### config.mk
export PLATFORM = ihp-sg13g2
export DESIGN_NAME = vga_pixel_sink
export DESIGN_NICKNAME = d
export VERILOG_FILES = /design/src/rtl/vga_pixel_sink.sv
export SDC_FILE = /design/constraint.sdc
export NUM_CORES = 1
export LEC_CHECK = 0
export ABC_AREA = 0
export BUFFER_PORTS_ARGS = -buffer_cell sg13g2_buf_2
export CORE_ASPECT_RATIO = 0.6
export CORE_UTILIZATION = 50
export CTS_BUF_LIST = sg13g2_buf_8 sg13g2_buf_16
export CTS_CLUSTER_DIAMETER = 50
export DETAILED_ROUTE_END_ITERATION = 6
export MAX_ROUTING_LAYER = Metal4
export PLACE_DENSITY_LB_ADDON = 0.1
export SLEW_MARGIN = 0
export SYNTH_ARGS = -nofsm -noshare
export SYNTH_HDL_FRONTEND = slang
export SYNTH_SLANG_ARGS = --single-unit
### constraint.sdc
create_clock -name CLOCK_50 -period 1.45 [get_ports CLOCK_50]
set_input_delay 0.29 -clock CLOCK_50 [delete_from_list [all_inputs] [get_ports CLOCK_50]]
set_output_delay 0.29 -clock CLOCK_50 [all_outputs]
set_load 0.03 [all_outputs]
### src/rtl/vga_pixel_sink.sv
// 640x480@60 VGA back-end: pixel FIFO, timing generator and ADV7123 drive.
// Define VGA_COLOR_BARS_EN to show colour bars instead of black on underrun.
module vga_pixel_sink #(
    parameter int FIFO_DEPTH = 16
) (
    input  logic        CLOCK_50,
    input  logic        rst_n,
    input  logic [23:0] pix_data,
    input  logic        pix_valid,
    output logic        pix_ready,
    output logic [7:0]  VGA_R,
    output logic [7:0]  VGA_G,
    output logic [7:0]  VGA_B,
    output logic        VGA_CLK,
    output logic        VGA_BLANK_N,
    output logic        VGA_SYNC_N,
    output logic        VGA_HS,
    output logic        VGA_VS,
    output logic        underrun,
    output logic        frame_start
);

    localparam int AW = $clog2(FIFO_DEPTH);
    localparam int CW = AW + 1;

    logic          pe_q, pe_d;
    logic          vga_clk_q, vga_clk_d;
    logic [9:0]    h_cnt_q, h_cnt_d;
    logic [9:0]    v_cnt_q, v_cnt_d;
    logic [AW-1:0] wr_ptr_q, wr_ptr_d;
    logic [AW-1:0] rd_ptr_q, rd_ptr_d;
    logic [CW-1:0] count_q, count_d;
    logic [23:0]   rgb_q, rgb_d;
    logic          blank_n_q, blank_n_d;
    logic          hs_q, hs_d;
    logic          vs_q, vs_d;
    logic          underrun_q, underrun_d;

    logic [23:0]   mem [FIFO_DEPTH];
    logic [23:0]   head;
    logic [23:0]   und_rgb;
    logic          active;
    logic          wr_en;
    logic          rd_en;
    logic          empty;

    always_comb begin
        active    = (h_cnt_q < 10'd640) && (v_cnt_q < 10'd480);
        empty     = (count_q == '0);
        pix_ready = (count_q != CW'(FIFO_DEPTH));
        wr_en     = pix_valid && pix_ready;
        rd_en     = pe_q && active && !empty;
        head      = mem[rd_ptr_q];
`ifdef VGA_COLOR_BARS_EN
        und_rgb   = {{8{h_cnt_q[8]}}, {8{h_cnt_q[7]}}, {8{h_cnt_q[6]}}};
`else
        und_rgb   = 24'h000000;
`endif
    end

    always_comb begin
        pe_d       = ~pe_q;
        vga_clk_d  = ~pe_q;
        h_cnt_d    = h_cnt_q;
        v_cnt_d    = v_cnt_q;
        wr_ptr_d   = wr_ptr_q;
        rd_ptr_d   = rd_ptr_q;
        count_d    = count_q;
        rgb_d      = rgb_q;
        blank_n_d  = blank_n_q;
        hs_d       = hs_q;
        vs_d       = vs_q;
        underrun_d = underrun_q;

        if (pe_q) begin
            if (h_cnt_q == 10'd799) begin
                h_cnt_d = '0;
                v_cnt_d = (v_cnt_q == 10'd524) ? '0 : v_cnt_q + 10'd1;
            end else begin
                h_cnt_d = h_cnt_q + 10'd1;
            end

            // Outputs carry the state of the pixel just sampled.
            if (active && !empty) begin
                rgb_d = head;
            end else if (active) begin
                rgb_d      = und_rgb;
                underrun_d = 1'b1;
            end else begin
                rgb_d = 24'h000000;
            end
            blank_n_d = active;
            hs_d = !((h_cnt_q >= 10'd656) && (h_cnt_q <= 10'd751));
            vs_d = !((v_cnt_q >= 10'd490) && (v_cnt_q <= 10'd491));
        end

        if (wr_en) begin
            wr_ptr_d = wr_ptr_q + AW'(1);
        end
        if (rd_en) begin
            rd_ptr_d = rd_ptr_q + AW'(1);
        end
        unique case ({wr_en, rd_en})
            2'b10:   count_d = count_q + CW'(1);
            2'b01:   count_d = count_q - CW'(1);
            default: count_d = count_q;
        endcase
    end

    always_ff @(posedge CLOCK_50 or negedge rst_n) begin
        if (!rst_n) begin
            pe_q       <= 1'b0;
            vga_clk_q  <= 1'b0;
            h_cnt_q    <= '0;
            v_cnt_q    <= '0;
            wr_ptr_q   <= '0;
            rd_ptr_q   <= '0;
            count_q    <= '0;
            rgb_q      <= '0;
            blank_n_q  <= 1'b0;
            hs_q       <= 1'b1;
            vs_q       <= 1'b1;
            underrun_q <= 1'b0;
        end else begin
            pe_q       <= pe_d;
            vga_clk_q  <= vga_clk_d;
            h_cnt_q    <= h_cnt_d;
            v_cnt_q    <= v_cnt_d;
            wr_ptr_q   <= wr_ptr_d;
            rd_ptr_q   <= rd_ptr_d;
            count_q    <= count_d;
            rgb_q      <= rgb_d;
            blank_n_q  <= blank_n_d;
            hs_q       <= hs_d;
            vs_q       <= vs_d;
            underrun_q <= underrun_d;
        end
    end

    // Storage needs no reset; occupancy is tracked by count_q.
    always_ff @(posedge CLOCK_50) begin
        if (wr_en) begin
            mem[wr_ptr_q] <= pix_data;
        end
    end

    assign VGA_R       = rgb_q[23:16];
    assign VGA_G       = rgb_q[15:8];
    assign VGA_B       = rgb_q[7:0];
    assign VGA_CLK     = vga_clk_q;
    assign VGA_BLANK_N = blank_n_q;
    assign VGA_SYNC_N  = 1'b0;
    assign VGA_HS      = hs_q;
    assign VGA_VS      = vs_q;
    assign underrun    = underrun_q;
    assign frame_start = pe_q && (h_cnt_q == '0) && (v_cnt_q == '0);

endmodule
==> results of run 1 <==
[layout make-up]
| class | count | area (um2) |
|---|---|---|
| multi-input cells | 727 | 13730 |
| repair buffers | 283 | 3596 |
| clock buffers | 83 | 3721 |
| tie cells | 385 | 2794 |
| fillers | 3468 | 29340 |
| clock inverters | 6 | 43.55 |
| inverters | 38 | 210.5 |
| flip-flops and latches | 446 | 21850 |
[metrics by stage]
| stage | total power, mW | cell area (um2) | setup TNS [ns] |
|---|---|---|---|
| after floorplan | 36.03 | 40800 | 0 |
| after global placement | 39.42 | 42030 | -0.1658 |
| after detailed placement | 39.69 | 42030 | -0.1458 |
| after CTS | 51.90 | 45820 | 0 |
| after global routing | 53.69 | 45950 | -0.1016 |
| final | 51.66 | 45950 | 0 |
[registers in the layout, indices dropped and copies added (netlist names)]
signal and count:
VGA_HS 1, VGA_VS 1, rgb_q 24, wr_ptr_q 4, h_cnt_q 10, VGA_BLANK_N 1
v_cnt_q 10, rd_ptr_q 4, VGA_CLK 1, underrun 1, count_q 5, mem 384
[cell families after synthesis]
group	after synthesis
other	2
buffers and inverters	207
AO/OA/AOI/OAI	47
XOR/XNOR	24
flip-flops	446
AND/OR/NAND/NOR	127
multiplexers	529
[layer usage]
layer / wire, um / up-vias
Metal1: - / 6204
Metal2: 31720 / 5293
Metal3: 33580 / 52
Metal4: 247 / 0
Metal5: 0 / -
[how the worst max path moves through the flow]
stage | startpoint | endpoint | slack [ns] | cells after the start
global route | VGA_CLK | frame_start | -0.08 | 5
finish | count_q[0] | mem[12][5] | 0.06 | 7
floorplan | VGA_CLK | v_cnt_q[4] | 0.13 | 8
global placement | pix_valid | mem[13][7] | -0.03 | 6
CTS | v_cnt_q[5] | frame_start | 0.001 | 4
detailed placement | pix_valid | mem[13][7] | -0.03 | 6
[synthesized netlist by cell type, types with 5 or more instances]
| library cell | n |
|---|---|
| buf_4 | 28 |
| a221oi_1 | 24 |
| nand2_1 | 21 |
| buf_16 | 9 |
| nor3_1 | 10 |
| a21oi_1 | 5 |
| buf_2 | 28 |
| xor2_1 | 7 |
| mux2_1 | 433 |
| xnor2_1 | 17 |
| buf_1 | 76 |
| nor3_2 | 5 |
| nor2_1 | 14 |
| buf_8 | 28 |
| nor4_1 | 9 |
| dfrbpq_1 | 446 |
| nand3_1 | 13 |
| inv_1 | 37 |
| o21ai_1 | 11 |
| nand4_1 | 7 |
| mux4_1 | 96 |
| nor2b_1 | 25 |
[power groups by stage]
stage | logic, mW | registers, mW | clock network [mW]
final | 13.4 | 26.2 | 12.1
after global routing | 14.4 | 26.6 | 12.7
after CTS | 13.5 | 26.2 | 12.2
after detailed placement | 13.4 | 26.3 | 0
after global placement | 13.2 | 26.2 | 0
after floorplan | 10.3 | 25.7 | 0
[critical path, delay by kind of cell, from the launching register on]
family                 cells  cell delay [ns]
AO/OA/AOI/OAI              1             0.14
multiplexers               1             0.20
flip-flops                 1             0.19
AND/OR/NAND/NOR            3             0.38
buffers and inverters      2             0.35
[repair_timing]
| action | CTS | global route |
|---|---|---|
| endpoints found under the hold margin | 0 | 0 |
| endpoints found under the setup margin | 2 | 55 |
| pin swaps | 1 | 2 |
| gates resized for setup | 5 | 16 |
| setup buffers | 0 | 2 |
| gates cloned | 0 | 0 |
==> flow_summary.ini, run 1 <==
[yosys]
yosysSeqAreaShare = 0.5747
synth_compound_area_frac = 0.01522
muxShareOfSynthArea = 0.3029
synth-xor-area-share = 0.009163
synth_top_area_cell = dfrbpq_1
synthDistinctLibCells = 38
synth-main-ff-cell = dfrbpq_1
ys_warn_count = 1
synth-simple-area-share = 0.03221
synth-seq-cells = 446
synthCells = 1382
yosysTopAreaCellShare = 0.5747
synthTopCellsByArea = dfrbpq_1 (57%), mux2_1 (21%), mux4_1 (9.6%)
syn_area_um2 = 38020
synth_area_per_cell_um2 = 27.51
synth_comb_area_leader = multiplexers

[final_layout]
antennaDiodeCount = 0
final_common_cell = dfrbpq_1
nets = 1983
drive_above_1_share = 0.1504
layout_common_cells = dfrbpq_1 (445), mux2_1 (433), tiehi (384)
areaGrowthSynthToFinish_pct = 20.86
final_core_util = 0.6103
stdcell_count = 1968

[floorplan]
start_util = 0.5050
dieArea_um2 = 97200
ios = 59
nWellTaps = 0
rows = 56
core_um2 = 75290
dieWidth_um = 391.0
die_h_um = 248.6

[hold_path]
hp-start = pix_data[8]
hold_path_class = input port to flip-flop
holdPathEnd = mem[13][8]
min_path_cells = 2

[critical_path]
crit_fanout = 8
arrival_ns = 1.58
reg2reg_depth = 7
cp.required_ns = 1.64
start_kind = flip-flop
crit_slowest_cell = or4_1
slowest_delay_ns = 0.24
crit_type = flip-flop to flip-flop
path_cells = or4_1, o21ai_1, buf_8, nor3_2, nand3_1, buf_2, mux2_1
r2r-end = mem[12][5]
rr_startpoint = count_q[0]
rrSetupSlack_ns = 0.06
end_kind = flip-flop

[placed_design]
place_ws_ns = -0.02889
dpl.cell_count = 1877
hpwl_um = 48610
gp_congestion = 0.5494
portBuffers = 57

[timing]
whs_ns = 0.1742
rsz0062_at_grt = true
finalSetupViolCount = 0
slew_headroom = 0.8809
period_needed_ns = 1.392
period_share = 0.9602
worst_pin_slew_ns = 0.2987
fin_worst_skew_ns = 0.01383
drv_slew = 0
final_hold_viol_count = 0
drv_fanout = 1
fmax_mhz = 718.3
layout_setup_ws_ns = 0.05774

[clocking]
cts_hold_buf = 0
cts_tree = built
clkSinkCount = 446
cts_buffer_depth = 3
cts_root_buf = buf_16
cts.htree.levels = 4
clkTransAtPathRegs_ns = 0.02
cts_buffers = 75
clkLatencyLatePin_ns = 0.32

[pwr]
seq_power_share = 0.507
netSwitchingPower_mw = 10.65
power_frac_clock = 0.235
leakagePower_nw = 2222
vdd_drop_max_uv = 19940
power.density_nw_per_um2 = 1124
pwr-share-comb = 0.259
switching_share = 0.2061
internal_power_mw = 41.01

[routing]
routedWlPerCell_um = 33.30
dr_total_vias = 11549
drt_wl_total_um = 65540
drt-vias-per-instance = 5.868
drtIter0Drc = 479
dr.pass1.iters = 4
detail-route-antenna-nets = 0
route.detailed.drc = 0

[global_routing]
grt_pass1_wl_um = 99830
top_usage_layer = Metal2
grt_remaining_overflow = 0
metal4_usage = 0
grt_pass1_vias = 13385
grt_util_metal3 = 0.1651
track_usage = 0.1226
use_metal2 = 0.1909
grt_max_degree = 17
antenna_found_initial = 0

[outcome]
violations = max-fanout violations
status = finished with violations

[flow_run]
cap_violations = 0
Note: power is estimated with default switching activity, not from simulation.
==> run 2, diff against run 1 <==
- ABC_AREA: 0 -> 1
==> run 2 against run 1 <==
The flow still finishes with violations (max-fanout violations). Setup slack worse by 0.019 ns. Cell count is 51% higher. Critical endpoint is now mem[2][19]. Critical path type unchanged. Core utilization is 2.2 points higher. Non-clock buffer count is 137 higher. Critical path depth is 2 higher. Hold slack better by 0.0021 ns. Clock skew is 0.0010 ns lower. Sequential share of layout area is 0.61 points lower. Clock power hardly changed. Global-route usage is 3.5 points higher. Highest routed layer unchanged. First-iteration DRC count is 97% higher. Cell area is 1.4% higher.
==> flow_summary.ini, run 2 <==
[critical_path]
start_kind = flip-flop
arrival_ns = 1.60
setup.worst_path.start = count_q[3]
r2r-end = mem[2][19]
rrSetupSlack_ns = 0.04
crit_fanout = 8
rr_startpoint = count_q[3]
crit_type = flip-flop to flip-flop
reg2reg_depth = 9
end_kind = flip-flop
cp-endpoint = mem[2][19]
cp.required_ns = 1.64

[global_routing]
top_usage_layer = Metal2
grt_max_degree = 17
track_usage = 0.1577
grt_pass1_vias = 17917
grt_util_metal3 = 0.2133
metal4_usage = 0.001278
antenna_found_initial = 0
grt_remaining_overflow = 0
use_metal2 = 0.2428
grt_pass1_wl_um = 128500

[floorplan]
core_um2 = 73750
ios = 59
start_util = 0.5129
dieWidth_um = 390.1
die_h_um = 248.0
rows = 55
nWellTaps = 0
dieArea_um2 = 96750

[timing]
period_share = 0.9734
period_needed_ns = 1.411
fmax_mhz = 708.5
finalSetupViolCount = 0
layout_setup_ws_ns = 0.03854
final_hold_viol_count = 0
fin_worst_skew_ns = 0.01283
drv_fanout = 1
worst_pin_slew_ns = 0.3530
slew_headroom = 0.8592
whs_ns = 0.1763
drv_slew = 0
rsz0062_at_grt = true

[yosys]
synth_area_per_cell_um2 = 16.70
yosysTopAreaCellShare = 0.5777
yosysSeqAreaShare = 0.5777
synth_top_area_cell = dfrbpq_1
synth-seq-cells = 446
yosys-top-cells-count = nand2_1 (455), dfrbpq_1 (446), o21ai_1 (414), nand3_1 (184), nand2b_1 (179)
synthTopCellsByArea = dfrbpq_1 (58%), o21ai_1 (9.9%), nand2_1 (8.7%)
synth.most_common_cell = nand2_1
synth-main-ff-cell = dfrbpq_1
synthCells = 2265
ys_warn_count = 1
syn_area_um2 = 37820
synthDistinctLibCells = 32

[placed_design]
place_ws_ns = 0.007571
gp_congestion = 0.6022
hpwl_um = 65310
portBuffers = 57

[pwr]
power_frac_clock = 0.236
power.density_nw_per_um2 = 1099
leakagePower_nw = 1993
internal_power_mw = 37.65
netSwitchingPower_mw = 13.55
seq_power_share = 0.511
vdd_drop_max_uv = 36380
switching_share = 0.2646
pwr-share-comb = 0.253

[clocking]
cts.htree.levels = 4
cts_root_buf = buf_16
clkTransAtPathRegs_ns = 0.02
cts_buffers = 75
clkLatencyLatePin_ns = 0.32
cts_tree = built
cts_buffer_depth = 3
cts_hold_buf = 0
clkSinkCount = 446

[routing]
detail-route-antenna-nets = 0
drt_wl_total_um = 86150
drtIter0Drc = 942
dr.pass1.iters = 5
dr_total_vias = 17422
route.detailed.drc = 0
routedWlPerCell_um = 29.09
wl_metal3_um = 44370
drt-metal2-wl_um = 39930
drt-vias-per-instance = 5.882
wl_metal4_um = 1858

[final_layout]
drive_above_1_share = 0.1347
layout_common_cells = nand2_1 (454), dfrbpq_1 (433), o21ai_1 (414)
reg_top3 = mem (384), rgb_q (24)
largest_reg_flops = 384
final_common_cell = nand2_1
n_fill_cell = 3748
regMostFlops = mem
areaGrowthSynthToFinish_pct = 23.20
antennaDiodeCount = 0
nets = 2975

[hold_path]
hold_path_class = input port to flip-flop

[flow_run]
cap_violations = 0

[outcome]
status = finished with violations
violations = max-fanout violations
-- run 2: kinds of logic after synthesis --
kind of cell	Yosys count	synth area share
buffers and inverters	268	0.06112
XOR/XNOR	19	0.007292
other	2	0.0003838
AND/OR/NAND/NOR	936	0.2050
multiplexers	2	0.0009595
flip-flops	446	0.5777
AO/OA/AOI/OAI	592	0.1475
-- run 2: critical path: stages, from the launching register on --
cell	delay, ns
dfrbpq_1	0.20
nor2_1	0.08
nand3_1	0.07
nand2_2	0.15
nor3_2	0.23
nand2_2	0.10
buf_1	0.10
buf_4	0.12
buf_2	0.14
o21ai_1	0.09
-- run 2: power groups by stage --
stage                     combinational (mW)  sequential, mW  clock [mW]
after floorplan                         8.31            25.7           0
after global placement                  12.1            26.1           0
after detailed placement                12.5            26.2           0
after CTS                               12.6            26.1        12.1
after global routing                    14.3            26.5        12.6
final                                   13.0            26.2        12.1
-- run 2: what timing repair did --
action	in CTS	in global routing
hold endpoints to repair	0	0
setup endpoints to repair	3	132
pin swaps	1	19
setup buffers	0	15
resized for setup	7	82
-- run 2: final cells by class --
class | instances | area, um2 | area share
timing repair buffer | 420 | 4008 | 0.08602
clock inverter | 10 | 68.95 | 0.001480
clock buffer | 81 | 3674 | 0.07885
tie | 385 | 2794 | 0.05997
sequential | 446 | 21870 | 0.4694
multi-input combinational | 1549 | 13760 | 0.2954
inverter | 71 | 413.7 | 0.008878
-- run 2: metrics by stage --
step	utilization	instances	area, um2	total power, mW	setup TNS, ns
finish	0.6318	2962	46600	51.19	0
global route	0.6318	2962	46600	53.39	-1.026
CTS	0.6265	2947	46210	50.83	0
detailed placement	0.5755	2857	42440	38.69	0
global placement	0.5755	2857	42440	38.27	0
floorplan	-	2648	40610	33.97	0
-- run 2: per-layer routing --
layer	share of wire	vias to the layer above
Metal1	-	8948
Metal2	0.46	8178
Metal3	0.52	296
Metal4	0.022	0
Metal5	0	-
-- run 2: worst min path at each step --
stage                     slack [ns]          to         start  cells after the start
final                           0.18   mem[4][2]   pix_data[2]                      3
after global routing            0.14  mem[4][14]  pix_data[14]                      3
after CTS                       0.14  mem[4][14]  pix_data[14]                      3
after detailed placement        0.27  h_cnt_q[3]    h_cnt_q[3]                      1
after global placement          0.27  h_cnt_q[3]    h_cnt_q[3]                      1
after floorplan                 0.26  h_cnt_q[3]    h_cnt_q[3]                      1
